$ cat src/rtl/muldiv_sched.sv
// muldiv_sched: sequencing controller for the EX-stage iterative mult/div datapath.
// Issues init/step strobes, commits into HI/LO on the final cycle and raises
// busy/stall so dependent HI/LO users wait for the result.
// Optional feature macro: MULDIV_DIVZERO_SKIP_EN (discard div/divu with a zero divisor).
module muldiv_sched #(
    parameter int unsigned MUL_CYCLES = 5,
    parameter int unsigned DIV_CYCLES = 10
) (
    input  logic       clk,
    input  logic       reset,
    input  logic       start,
    input  logic [1:0] mulOp,
    input  logic       mulWe,
    input  logic       HiLo,
    input  logic       rt_zero,
    input  logic       md_use_D,
    output logic       busy,
    output logic       stall_md,
    output logic       dp_init,
    output logic       dp_step,
    output logic       dp_signed,
    output logic       dp_div,
    output logic       hi_we,
    output logic       lo_we,
    output logic       hilo_src
);

    localparam int unsigned MAX_CYCLES = (MUL_CYCLES > DIV_CYCLES) ? MUL_CYCLES : DIV_CYCLES;
    localparam int unsigned CNT_W      = $clog2(MAX_CYCLES + 1);

    typedef enum logic {
        IDLE = 1'b0,
        RUN  = 1'b1
    } state_t;

    state_t             state;
    logic [CNT_W-1:0]   cnt;
    logic               sgn_q;
    logic               div_q;
    logic               accept_c;

    // Decide whether an issue in IDLE actually launches an operation
`ifdef MULDIV_DIVZERO_SKIP_EN
    assign accept_c = start & ~(mulOp[1] & rt_zero);
`else
    logic divzero_unused;
    assign accept_c       = start;
    assign divzero_unused = rt_zero;
`endif

    // State, iteration counter and latched operation attributes
    always_ff @(posedge clk) begin
        if (reset) begin
            state <= IDLE;
            cnt   <= '0;
            sgn_q <= 1'b0;
            div_q <= 1'b0;
        end else begin
            case (state)
                IDLE: begin
                    if (accept_c) begin
                        state <= RUN;
                        cnt   <= mulOp[1] ? CNT_W'(DIV_CYCLES) : CNT_W'(MUL_CYCLES);
                        sgn_q <= ~mulOp[0];
                        div_q <= mulOp[1];
                    end
                end
                RUN: begin
                    cnt <= cnt - CNT_W'(1);
                    if (cnt == CNT_W'(1)) begin
                        state <= IDLE;
                    end
                end
                default: state <= IDLE;
            endcase
        end
    end

    // Strobes and status decoded from state; everything held low while in reset
    always_comb begin
        busy      = 1'b0;
        stall_md  = 1'b0;
        dp_init   = 1'b0;
        dp_step   = 1'b0;
        dp_signed = 1'b0;
        dp_div    = 1'b0;
        hi_we     = 1'b0;
        lo_we     = 1'b0;
        hilo_src  = 1'b0;
        if (!reset) begin
            dp_signed = sgn_q;
            dp_div    = div_q;
            stall_md  = md_use_D & ((state == RUN) | start);
            case (state)
                IDLE: begin
                    if (accept_c) begin
                        dp_init = 1'b1;
                    end else if (mulWe && !start) begin
                        hilo_src = 1'b1;
                        hi_we    = HiLo;
                        lo_we    = ~HiLo;
                    end
                end
                RUN: begin
                    busy    = 1'b1;
                    dp_step = 1'b1;
                    if (cnt == CNT_W'(1)) begin
                        hi_we = 1'b1;
                        lo_we = 1'b1;
                    end
                end
                default: ;
            endcase
        end
    end

endmodule

$ cat config.mk
export PLATFORM = ihp-sg13g2
export DESIGN_NAME = muldiv_sched
export DESIGN_NICKNAME = d
export VERILOG_FILES = /design/src/rtl/muldiv_sched.sv
export SDC_FILE = /design/constraint.sdc
export NUM_CORES = 1
export LEC_CHECK = 0
export ABC_AREA = 1
export BUFFER_PORTS_ARGS = -buffer_cell sg13g2_buf_2
export CAP_MARGIN = 20
export CORE_AREA = 20 20 83 86
export CTS_BUF_LIST = sg13g2_buf_4 sg13g2_buf_8 sg13g2_buf_16
export CTS_CLUSTER_DIAMETER = 40
export CTS_CLUSTER_SIZE = 6
export DETAILED_ROUTE_END_ITERATION = 6
export DIE_AREA = 0 0 103 106
export PLACE_DENSITY_LB_ADDON = 0.08
export SKIP_LAST_GASP = 1
export SLEW_MARGIN = 5
export SYNTH_ARGS = -nofsm -noshare
export SYNTH_HDL_FRONTEND = slang
export SYNTH_SLANG_ARGS = --single-unit
$ cat constraint.sdc
create_clock -name clk -period 2.5 [get_ports clk]
set_clock_uncertainty 0.2 [all_clocks]
set_input_delay 0.125 -clock clk [delete_from_list [all_inputs] [get_ports clk]]
set_output_delay 0.125 -clock clk [all_outputs]
set_load 0.005 [all_outputs]
## Word-level counts from Yosys, hierarchy flattened

Cells that the tools add are included.

- Flip-flop bits (word level): 7
- Bits of input ports: 9
- Output and inout port bits: 9
- Word-level logic and storage cells: 41

- $add $sub $neg: 1
- Equality and inequality tests: 2
- Mux-type cells: 26
- Bitwise operators: 5
- Reductions and logical operators: 3

Operators with widths:

| kind | number |
|---|---|
| 1-bit two-way mux | 20 |
| 4-bit two-way mux | 2 |
| 4-bit one-hot mux with 2 select lines | 1 |
| 1-bit one-hot mux with 2 select lines | 3 |
| 4-bit by 1-bit equality test with 1-bit output (second input constant) | 1 |
| 4-bit by 1-bit subtractor with 4-bit output (second input constant) | 1 |
| 1-bit NOT | 3 |
| 2-bit inequality test (second input constant) | 1 |
| 2-bit AND reduction | 1 |
| 1-bit AND | 1 |
| 1-bit logical AND | 1 |
| 1-bit logical NOT | 1 |
| 1-bit bitwise OR | 1 |

## Longest topological paths before layout

Gate-level depths: netlist (run 1).

- Depth in word-level cells: 6
- Depth in mapped cells: 6
- Gate-level depth less buffers: 6

## Least setup slack after synthesis (run 1)

OpenSTA, ideal clock, no wires.

- Kind: register to output
- Start: register state
- End: output hi_we
- Arrival: 0.586 ns
- Required time: 2.175 ns
- Setup slack: 1.589 ns
- Stages on the path, launching flop included: 5
- Path buffers: 0
- Cell sequence: dfrbpq_1 nand2_1 nor4_2 nand2_1 o21ai_1

- Word-level cells in the longest chain between the ends: 3

RTL lines:

| item | line | RTL |
|---|---|---|
| start: declaration | 36 | `state_t state;` |
| start signal: assignment | 54 | `state <= IDLE;` |
| start signal: assignment | 62 | `state <= RUN;` |
| start signal: assignment | 71 | `state <= IDLE;` |
| 1-bit NOT (no source line) | n/a |  |
| 1-bit one-hot mux with 2 select lines * | 94 | `case (state)` |
| 1-bit two-way mux * | 90 | `if (!reset) begin` |
| end: declaration | 23 | `output logic hi_we,` |

Mark *: on every way between the ends. The rest lies on a longest branch, timed or not.

## Worst setup path in the final report (run 1)

- Start: register state
- End: register cnt[0]

- Word-level cells in the longest chain between the ends: 2
- Elaborated cells on any way between the ends: 3
- Classes of those cells: eq/ne: 1; mux: 1; bitwise: 1

RTL lines:

| item | line | RTL |
|---|---|---|
| 1-bit NOT (no source line) | n/a |  |
| 4-bit one-hot mux with 2 select lines / 2-bit inequality test (equally long branches) | n/a |  |
| end signal: assignment | 63 | `cnt <= mulOp[1] ? CNT_W'(DIV_CYCLES) : CNT_W'(MUL_CYCLES);` |
| end signal: assignment | 69 | `cnt <= cnt - CNT_W'(1);` |
| end: declaration | 37 | `logic [CNT_W-1:0] cnt;` |

Several ways; a longest one is shown, not always the timed one.
A chain may end at the register's enable or synchronous reset.

==> implementation parameters, run 1 <==
Parameter                              Value

Detailed routing
  Final Routed Wirelength ... 1680 um
  Starting DRC count in detailed routing ... 21
  Post-detailed-route via-to-cell ratio ... between 4 and 5
  DRC Markers ... 0
  Routed length on Metal2 ... between 800 and 900 um
  WL Metal4 ... 2 um
  Metal3 wire length ... approximately 860 um
  Routed via count ... roughly 410
  Detail Route Antenna Nets ... 0
  First drt pass iteration count ... 2
  Routed wirelength normalized by instance count ... a little over 20 um

Outcome
  Result of the run ... finished clean

Die
  Horizontal extent of the die ... approximately 100 um
  Floorplan Core Area ... around 0.0038 mm2
  Area enclosed by the die boundary ... ~0.011 mm2
  Starting Density ... 0.2043
  Vertical die dimension ... between 100 and 150 um
  Tap Count ... 0
  Number of standard-cell rows in the floorplan ... 16
  Count of boundary I/O pins ... 18

Power
  Worst ir drop on vdd ... between 0.7 and 0.8 mV
  Leakage power ... 170.8 nW
  Areal power density over the cells ... around 270 mW/mm2

GRT
  Pin count of the biggest net entering global routing ... 9
  Number of antenna violations at the first check in global routing ... 0
  Global-route wire length before repair ... 2772 um
  Remaining global-route overflow ... 0
  Vias in the first global route ... 472
  All-layer global routing usage ... 0.02408

Flow run
  Number of maximum-capacitance constraint violations ... 0

Synth
  Synth top area cells ... dfrbpq_1, nand2_1, o21ai_1
  Number of distinct library cell variants in the gate-level netlist after synthesis ... 22
  Mean post-synth cell area ... about 14 um2
  Share of Yosys cell area claimed by the top area cell type ... 0.4447
  Synth warn ... 1
  Leading cell type by number of instances after synthesis ... nand2_1
  Synth Register Bits ... 7
  Top cell types by occurrence after synthesis ... nand2_1, dfrbpq_1, inv_1, nor2_1, o21ai_1
  Compound-Gate Fraction of Synth Area ... 0.1623
  Post-synthesis cell count ... between 50 and 60
  Multiplexer share of the synthesized area ... 0
  Main combinational cell family by area after synthesis ... simple AND/OR/NAND/NOR gates
  Largest area contributor in the netlist ... dfrbpq_1
  Fraction of the mapped netlist area in simple logic gates ... 0.2753
  Fraction of the yosys area taken by sequential cells ... 0.4447
  Synthesized-area fraction occupied by xor and xnor cells ... 0.01883
  Netlist area before placement ... ~770 um2
  Top_reg_cell synth ... dfrbpq_1

Place
  Gpl congestion ... 0.5015
  Dpl hpwl ... between 1000 and 1500 um
  Count of buffers from port buffering ... 16
  Worst-case setup slack after placement ... 1.394 ns

Layout
  Post-layout nets ... around 90
  Count of antenna diodes in the layout ... 0
  Layout cell share with drive strength beyond 1 ... 0.2927
  Area overhead of the layout relative to synthesis ... 35.29%

Clock network
  TritonCTS Sinks ... 7
  TritonCTS clock tree ... built
  Clk slew on worst S/H paths ... around 0.040 ns
  Master cell of the clock root buffer ... buf_4
  CTS H-Tree Depth ... 1
  Post-cts repair resize count ... 0
  Worst-skew pair later-pin latency ... between 0.15 and 0.2 ns
  Maximum number of buffers from clock root to sink ... 2
  CTS buffer count ... 3

STA
  Peak clock frequency supported by timing ... around 770 MHz
  Worst Tran Pin Value ... ~0.21 ns
  Final Hold Fails ... 0
  Min Tclk post-route ... roughly 1.3 ns
  RSZ-0062 raised after global routing ... false
  Sum of negative setup slack ... 0 ns
  Normalized max-slew margin ... 0.9161
  Total count of max-transition violations in the final report ... 0
  Worst hold margin ... 0.02689 ns
  Final period util ... 0.5217
  Worst Setup Slack, final ... ~1.2 ns
  Max-fanout violation count ... 0
  Total of endpoints with negative setup slack in the final report ... 0

Setup path
  Endpoint arrival time on the critical path ... between 1 and 1.5 ns
  Worst Setup End Kind ... flop
  Critical-path cell with the highest stage delay ... dlygate4sd3_1
  Path type of the worst setup path ... reg2reg
  List of cells traversed by the critical path ... nor2_1 > a221oi_1 > dlygate4sd3_1
  Top fanout value on the critical path ... 7
  Critical Path RT ... 2.34 ns
  Startpoint class of the critical path ... flop
  Slowest stage delay, CP ... roughly 0.4 ns

Worst hold path
  Worst hold-check path type ... in2reg
## final timing paths
kind	to	start	slack (ns)	depth (start not counted)
worst max register to register	cnt[0]	state	1.20	3
worst min-delay path	cnt[2]	start	0.03	4
worst max-delay path	cnt[0]	state	1.20	3
worst min register to register	cnt[2]	cnt[2]	0.14	2
## state kept, by name (all words and copies together) (netlist names)
register	cells
div_q	1
cnt	4
sgn_q	1
state	1
## what timing repair did
item | in CTS | in global routing
hold buffers | 3 | 0
setup buffers | 0 | 0
endpoints found under the hold margin | 3 | 0
## critical path, delay by kind of cell (launching register included)
family | cells | cell delay, ns
and+or+nand+nor | 1 | 0.22
AOI/OAI and AO/OA | 1 | 0.11
DFF | 1 | 0.25
buffers and inverters | 1 | 0.40
## layout make-up
type                    instances  area, um2
fillers                       278       2731
multi-input cells              36      352.0
flip-flops and latches          7      342.9
repair buffers                 20      201.4
tie cells                       7      50.80
inverters                       8      47.17
clock buffers                   3      43.55
clock inverters                 1      5.443
## cells by family after synthesis
logic type	Yosys count
other	1
xor gates and xnor gates	1
buffers and inverters	10
and+or+nand+nor	23
DFF	7
AOI/OAI and AO/OA	12
## stage by stage
step	power (mW)	util	cell area (um2)	std cells
after floorplan	0.1939	-	814.7	60
after global placement	0.2097	0.2505	945.3	75
after detailed placement	0.2091	0.2505	945.3	75
after CTS	0.2891	0.2764	1043	82
after global routing	0.3010	0.2764	1043	82
final	0.2847	0.2764	1043	82
## layout by cell type (no fill, tap or decap), drive strengths merged
cell         instances
tiehi                7
buf                 20
a21oi                3
a22oi                2
o21ai                4
nor4                 1
dfrbpq               7
nand3                2
nor2b                3
xnor2                1
inv                  9
a21o                 2
nor3                 2
and3                 1
a221oi               1
nand2b               1
dlygate4sd3          3
nor2                 5
nand2                8
## routing by layer
metal | global-route usage | part of all wire | vias up
Metal5 | 0 | 0 | -
Metal4 | 0 | 0.0012 | 0
Metal3 | 0.04180 | 0.51 | 2
Metal2 | 0.05655 | 0.49 | 174
Metal1 | - | - | 230
## where the power goes
group	switching, mW	internal, mW
registers	0.00598	0.164
logic	0.0202	0.0205
clock network	0.0290	0.0451
total	0.0551	0.229
Power figures use the tool's default switching activity.
==> run 2, diff against run 1 <==
==> constraint.sdc (replaced) <==
create_clock -name clk -period 1.24 [get_ports clk]
set_clock_uncertainty 0.2 [all_clocks]
set_input_delay 0.062 -clock clk [delete_from_list [all_inputs] [get_ports clk]]
set_output_delay 0.062 -clock clk [all_outputs]
set_load 0.005 [all_outputs]
==> implementation parameters, run 2 (synthesized netlist as in run 1, its figures left out) <==
Parameter                              Value

Place
  Gpl congestion ... 0.5043 (was 0.5015)
  Placement-stage cell area ... 945.3 um2 (unchanged)
  Dpl hpwl ... 1357 um (was 1365 um)
  Count of buffers from port buffering ... 16 (unchanged)

Setup path
  Worst Setup End Kind ... flop (unchanged)
  Internal reg-to-reg setup slack ... 0.05 ns (was 1.20 ns)
  Path type of the worst setup path ... reg2reg (unchanged)
  Startpoint class of the critical path ... flop (unchanged)
  Critical path buffer and inverter count ... 1 (unchanged)
  Worst reg2reg path startpoint ... state (unchanged)
  Critical-path cell with the highest stage delay ... dlygate4sd3_1 (unchanged)
  Crit path from ... state (unchanged)
  Reg-to-reg critical path endpoint ... cnt[2] (was cnt[0])
  Endpoint arrival time on the critical path ... 1.03 ns (was 1.15 ns)
  Cell class contributing the biggest share of worst-path delay ... buffers and inverters (unchanged)
  Top fanout value on the critical path ... 7 (unchanged)
  Critical Path RT ... 1.08 ns (was 2.34 ns)
  Slowest stage delay, CP ... 0.41 ns (was 0.40 ns)
  Worst Reg2Reg Path Length in Cells ... 4 (was 3)
  List of cells traversed by the critical path ... nor2_2 > dlygate4sd3_1 > nand2_1 > a21oi_1 (was nor2_1 > a221oi_1 > dlygate4sd3_1)

Detailed routing
  Detail Route Antenna Nets ... 0 (unchanged)
  Routed via count ... 420 (was 406)
  Final Routed Wirelength ... 1708 um (was 1680 um)
  First drt pass iteration count ... 4 (was 2)
  Post-detailed-route via-to-cell ratio ... 4.828 (was 4.951)
  Routed wirelength normalized by instance count ... 19.63 um (was 20.49 um)
  Routed length on Metal2 ... 835 um (was 822 um)
  DRC Markers ... 0 (unchanged)
  Starting DRC count in detailed routing ... 27 (was 21)
  WL Metal4 ... 5 um (was 2 um)
  Top layer in use ... Metal4 (unchanged)
  Metal3 wire length ... 867 um (was 855 um)

Worst hold path
  Endpoint with the worst hold slack ... sgn_q (was cnt[2])
  Worst hold-check path type ... in2reg (unchanged)
  Hold path startpoint ... start (unchanged)
  Hold Crit Depth ... 4 (unchanged)

Layout
  Highest-count cells in the layout ignoring fill and taps ... buf_2, inv_1, nand2_1, tiehi, dfrbpq_1 (was buf_2, nand2_1, inv_1, dfrbpq_1, tiehi)
  Register with the most flip-flops ... cnt (unchanged)
  Layout cell share with drive strength beyond 1 ... 0.2989 (was 0.2927)
  Post-layout nets ... 97 (was 92)
  Count of antenna diodes in the layout ... 0 (unchanged)
  Leading cell type in the layout, fill and taps excluded ... buf_2 (unchanged)
  Area overhead of the layout relative to synthesis ... 43.06% (was 35.29%)
  Post-Layout Inst Area ... 0.001103 mm2 (was 0.001043 mm2)
  Fillers ... 280 (was 278)
  Number of flip-flops under the largest register name ... 4 (unchanged)

Outcome
  Result of the run ... finished clean (unchanged)

Clock network
  Master cell of the clock root buffer ... buf_4 (unchanged)
  Worst-skew pair later-pin latency ... 0.16 ns (about the same)
  Maximum number of buffers from clock root to sink ... 2 (unchanged)
  CTS H-Tree Depth ... 1 (unchanged)
  TritonCTS Sinks ... 7 (unchanged)
  TritonCTS clock tree ... built (unchanged)
  CTS buffer count ... 3 (unchanged)
  Clk slew on worst S/H paths ... 0.04 ns (about the same)

GRT
  Remaining global-route overflow ... 0 (unchanged)
  All-layer global routing usage ... 0.02428 (was 0.02408)
  Pin count of the biggest net entering global routing ... 8 (was 9)
  Vias in the first global route ... 443 (was 472)
  Number of antenna violations at the first check in global routing ... 0 (unchanged)
  Global-route wire length before repair ... 2692 um (was 2772 um)

Die
  Count of boundary I/O pins ... 18 (unchanged)
  Horizontal extent of the die ... 103 um (unchanged)
  Area enclosed by the die boundary ... 0.01092 mm2 (unchanged)
  Tap Count ... 0 (unchanged)
  Vertical die dimension ... 106 um (unchanged)
  Starting Density ... 0.2043 (unchanged)
  Floorplan Core Area ... 0.003774 mm2 (unchanged)
  Number of standard-cell rows in the floorplan ... 16 (unchanged)

STA
  Max-fanout violation count ... 0 (unchanged)
  Sum of negative setup slack ... 0 ns (unchanged)
  Final period util ... 0.9598 (was 0.5217)
  Total count of max-transition violations in the final report ... 0 (unchanged)
  Final Hold Fails ... 0 (unchanged)
  Worst Tran Pin Value ... 0.2179 ns (was 0.2103 ns)
  RSZ-0062 raised after global routing ... true (was false)
  Peak clock frequency supported by timing ... 840.2 MHz (was 766.7 MHz)
  Total of endpoints with negative setup slack in the final report ... 0 (unchanged)
  Min Tclk post-route ... 1.190 ns (was 1.304 ns)
  Normalized max-slew margin ... 0.9131 (was 0.9161)

Power
  Post-layout total power ... 582.3 uW (was 284.7 uW)
  Areal power density over the cells ... 527.9 mW/mm2 (was 272.9 mW/mm2)
  Worst ir drop on vdd ... 6.102 mV (was 0.7489 mV)
  Leakage power ... 167.7 nW (was 170.8 nW)

Flow run
  Number of maximum-capacitance constraint violations ... 0 (unchanged)
==> run 2: changes by cell type in the layout (fill, tap and decap cells not counted) <==
| cell | delta |
|---|---|
| buf_1 | +3 |
| dfrbpq_2 | +1 |
| nand2_1 | -1 |
| dlygate4sd3_1 | +2 |
| nand2_2 | +1 |
| dfrbpq_1 | -1 |
==> run 2: power breakdown <==
group          switching [mW]  internal [mW]
clock network          0.0594         0.0908
logic                  0.0420         0.0459
registers              0.0128          0.331
==> run 2: timing repair <==
action,CTS,global route
hold endpoints to repair,7,0
gates resized for setup,1,1
hold buffers,5,0
pin swaps,0,2
setup buffers,0,3
setup endpoints to repair,2,3
==> run 2: worst max path at each step <==
stage	slack (ns)	cells past startpoint	to
after floorplan	0.38	4	cnt[1]
after detailed placement	0.19	5	lo_we
after global routing	0.002	4	cnt[2]
after CTS	0.0006	4	cnt[2]
final	0.05	4	cnt[2]
after global placement	0.19	5	hi_we
==> run 2: per-stage QoR <==
step	std cells	util	hold WS [ns]	setup slack, ns
after floorplan	60	-	-0.06584	0.3839
final	87	0.2923	0.01788	0.04981
after global routing	87	0.2923	0.03872	0.001598
after CTS	84	0.2856	-0.008714	0.0006189
after detailed placement	75	0.2505	-0.002273	0.1861
after global placement	75	0.2505	0.002614	0.1877
==> run 2: area by class of cell <==
| class | count | area [um2] | area share |
|---|---|---|---|
| Multi-Input combinational cell | 36 | 355.6 | 0.3224 |
| Sequential cell | 7 | 344.7 | 0.3125 |
| Timing Repair Buffer | 25 | 255.8 | 0.2319 |
| Tie cell | 7 | 50.80 | 0.04605 |
| Inverter | 8 | 47.17 | 0.04276 |
| Clock buffer | 3 | 43.55 | 0.03947 |
| Clock inverter | 1 | 5.443 | 0.004934 |
==> run 2: tightest hold or removal path: stages <==
cell,delay (ns)
buf_2,0.07
inv_2,0.03
nor2_1,0.08
a21oi_1,0.08
==> run 2: layer usage <==
metal   track usage  vias to the layer above
Metal1            -                      240
Metal2      0.05425                      178
Metal3      0.04411                        2
Metal4            0                        0
Metal5            0                        -
==> run 3, diff against run 2 <==
--- a/config.mk
+++ b/config.mk
@@ -6,7 +6,7 @@
 export NUM_CORES = 1
 export LEC_CHECK = 0
 export ABC_AREA = 1
-export BUFFER_PORTS_ARGS = -buffer_cell sg13g2_buf_2
+export BUFFER_PORTS_ARGS = -buffer_cell sg13g2_buf_4
 export CAP_MARGIN = 20
 export CORE_AREA = 20 20 83 86
 export CTS_BUF_LIST = sg13g2_buf_4 sg13g2_buf_8 sg13g2_buf_16
@@ -15,7 +15,6 @@
 export DETAILED_ROUTE_END_ITERATION = 6
 export DIE_AREA = 0 0 103 106
 export PLACE_DENSITY_LB_ADDON = 0.08
-export SKIP_LAST_GASP = 1
 export SLEW_MARGIN = 5
 export SYNTH_ARGS = -nofsm -noshare
 export SYNTH_HDL_FRONTEND = slang
==> implementation parameters, run 3 (synthesized netlist as in run 1, its figures left out) <==
Parameter                              Value

Outcome
  Result of the run ... finished clean (unchanged)

Detailed routing
  Routed wirelength normalized by instance count ... 20.17 um (was 19.63 um)
  Starting DRC count in detailed routing ... 17 (was 27)
  Final Routed Wirelength ... 1815 um (was 1708 um)
  Routed via count ... 442 (was 420)
  DRC Markers ... 0 (unchanged)
  Post-detailed-route via-to-cell ratio ... 4.911 (was 4.828)
  First drt pass iteration count ... 2 (was 4)
  Detail Route Antenna Nets ... 0 (unchanged)

Place
  Gpl congestion ... 0.4974 (was 0.5043)
  Dpl hpwl ... 1387 um (was 1357 um)
  Placed Instances ... 75 (unchanged)
  Count of buffers from port buffering ... 16 (unchanged)

Setup path
  Endpoint arrival time on the critical path ... 0.87 ns (was 1.03 ns)
  Worst reg2reg path startpoint ... state (unchanged)
  Startpoint class of the critical path ... flop (unchanged)
  Worst Setup End Kind ... primary output (was flop)
  Critical Path RT ... 0.98 ns (was 1.08 ns)
  Crit path from ... state (unchanged)
  Path type of the worst setup path ... reg2out (was reg2reg)
  Top fanout value on the critical path ... 6 (was 7)

Layout
  Number of flip-flops under the largest register name ... 4 (unchanged)
  Count of antenna diodes in the layout ... 0 (unchanged)
  Highest-count cells in the layout ignoring fill and taps ... buf_4, inv_1, tiehi (was buf_2, inv_1, nand2_1, tiehi, dfrbpq_1)
  Post-route non-filler standard cell count ... 90 (was 87)
  Area overhead of the layout relative to synthesis ... 59.77% (was 43.06%)
  Layout cell share with drive strength beyond 1 ... 0.3000 (was 0.2989)
  Register with the most flip-flops ... cnt (unchanged)
  Leading cell type in the layout, fill and taps excluded ... buf_4 (was buf_2)
  Post-layout nets ... 100 (was 97)
  Fillers ... 272 (was 280)

Die
  Starting Density ... 0.2043 (unchanged)
  Floorplan Core Area ... 0.003774 mm2 (unchanged)
  Tap Count ... 0 (unchanged)
  Vertical die dimension ... 106 um (unchanged)
  Number of standard-cell rows in the floorplan ... 16 (unchanged)
  Count of boundary I/O pins ... 18 (unchanged)
  Area enclosed by the die boundary ... 0.01092 mm2 (unchanged)
  Horizontal extent of the die ... 103 um (unchanged)

STA
  Total count of max-transition violations in the final report ... 0 (unchanged)
  Worst Tran Pin Value ... 0.2249 ns (was 0.2179 ns)
  Sum of negative setup slack ... 0 ns (unchanged)
  RSZ-0062 raised after global routing ... false (was true)
  Normalized max-slew margin ... 0.9103 (was 0.9131)
  Min Tclk post-route ... 1.128 ns (was 1.190 ns)
  Peak clock frequency supported by timing ... 886.7 MHz (was 840.2 MHz)
  Total of endpoints with negative setup slack in the final report ... 0 (unchanged)
  Final period util ... 0.9095 (was 0.9598)
  Worst hold margin ... 0.01195 ns (was 0.01788 ns)
  Final Hold Fails ... 0 (unchanged)
  Max-fanout violation count ... 0 (unchanged)

Clock network
  Maximum number of buffers from clock root to sink ... 2 (unchanged)
  Master cell of the clock root buffer ... buf_4 (unchanged)
  Clk slew on worst S/H paths ... 0.04 ns (about the same)
  TritonCTS clock tree ... built (unchanged)
  CTS buffer count ... 3 (unchanged)
  TritonCTS Sinks ... 7 (unchanged)
  CTS H-Tree Depth ... 1 (unchanged)
  Worst-skew pair later-pin latency ... 0.17 ns (was 0.16 ns)

Power
  Worst ir drop on vdd ... 5.010 mV (was 6.102 mV)
  Areal power density over the cells ... 488.1 mW/mm2 (was 527.9 mW/mm2)
  Leakage power ... 163.4 nW (was 167.7 nW)

GRT
  Remaining global-route overflow ... 0 (unchanged)
  Global-route wire length before repair ... 2887 um (was 2692 um)
  Number of antenna violations at the first check in global routing ... 0 (unchanged)
  Pin count of the biggest net entering global routing ... 8 (unchanged)
  All-layer global routing usage ... 0.02562 (was 0.02428)
  Vias in the first global route ... 465 (was 443)

Worst hold path
  Worst hold-check path type ... in2reg (unchanged)
  Hold path startpoint ... start (unchanged)

Flow run
  Number of maximum-capacitance constraint violations ... 0 (unchanged)
==> run 3: changes by cell type in the layout (fill, tap and decap cells not counted), moves of 2 or more <==
cell | previous run | this run
buf_1 | 4 | 6
buf_2 | 16 | 0
buf_4 | 3 | 18
dlygate4sd2_1 | 0 | 3
dlygate4sd3_1 | 5 | 3
==> run 3: worst max-delay path, cell delays in order, from the launching register on <==
cell	delay [ns]
dfrbpq_2	0.22
nor2_2	0.11
nand3_1	0.14
o21ai_1	0.12
buf_4	0.12
==> run 3: cell type report <==
| cell class | count | area, um2 | area share |
|---|---|---|---|
| flip-flops and latches | 7 | 344.7 | 0.2798 |
| tie cells | 7 | 50.80 | 0.04124 |
| multi-input cells | 36 | 359.3 | 0.2916 |
| repair buffers | 28 | 377.4 | 0.3063 |
| inverters | 8 | 50.80 | 0.04124 |
| clock inverters | 1 | 5.443 | 0.004418 |
| clock buffers | 3 | 43.55 | 0.03535 |
==> run 3: what timing repair did <==
action | CTS | global route
pin swaps | 0 | 3
hold buffers | 6 | 0
hold endpoints to repair | 7 | 0
setup buffers | 0 | 5
resized for setup | 1 | 7
setup endpoints to repair | 2 | 5
==> run 3: through the flow <==
stage	setup slack [ns]	power [mW]	cell area (um2)	utilization
detailed placement	0.1503	0.4331	1032	0.2736
global placement	0.1629	0.4342	1032	0.2736
global route	0.01627	0.6312	1232	0.3264
CTS	0.002715	0.6034	1181	0.3130
floorplan	0.3839	0.3909	814.7	-
finish	0.1122	0.6013	1232	0.3264
==> run 3: path summary, 6_finish.rpt <==
path	endpoint	slack, ns	cells after the start
worst max-delay path	lo_we	0.11	4
worst min-delay path	sgn_q	0.01	4
worst max register to register	cnt[3]	0.19	4
worst min register to register	cnt[2]	0.15	2
==> run 3: power by group <==
part	internal, mW	switching (mW)
Sequential	0.331	0.0118
Combinational	0.0606	0.0463
Clock	0.0909	0.0605
==> run 3: routing by layer <==
layer,up-vias,GRT usage,routed length [um]
Metal5,-,0,0
Metal4,0,0,18
Metal3,7,0.04082,844
Metal2,186,0.06529,952
Metal1,249,-,-
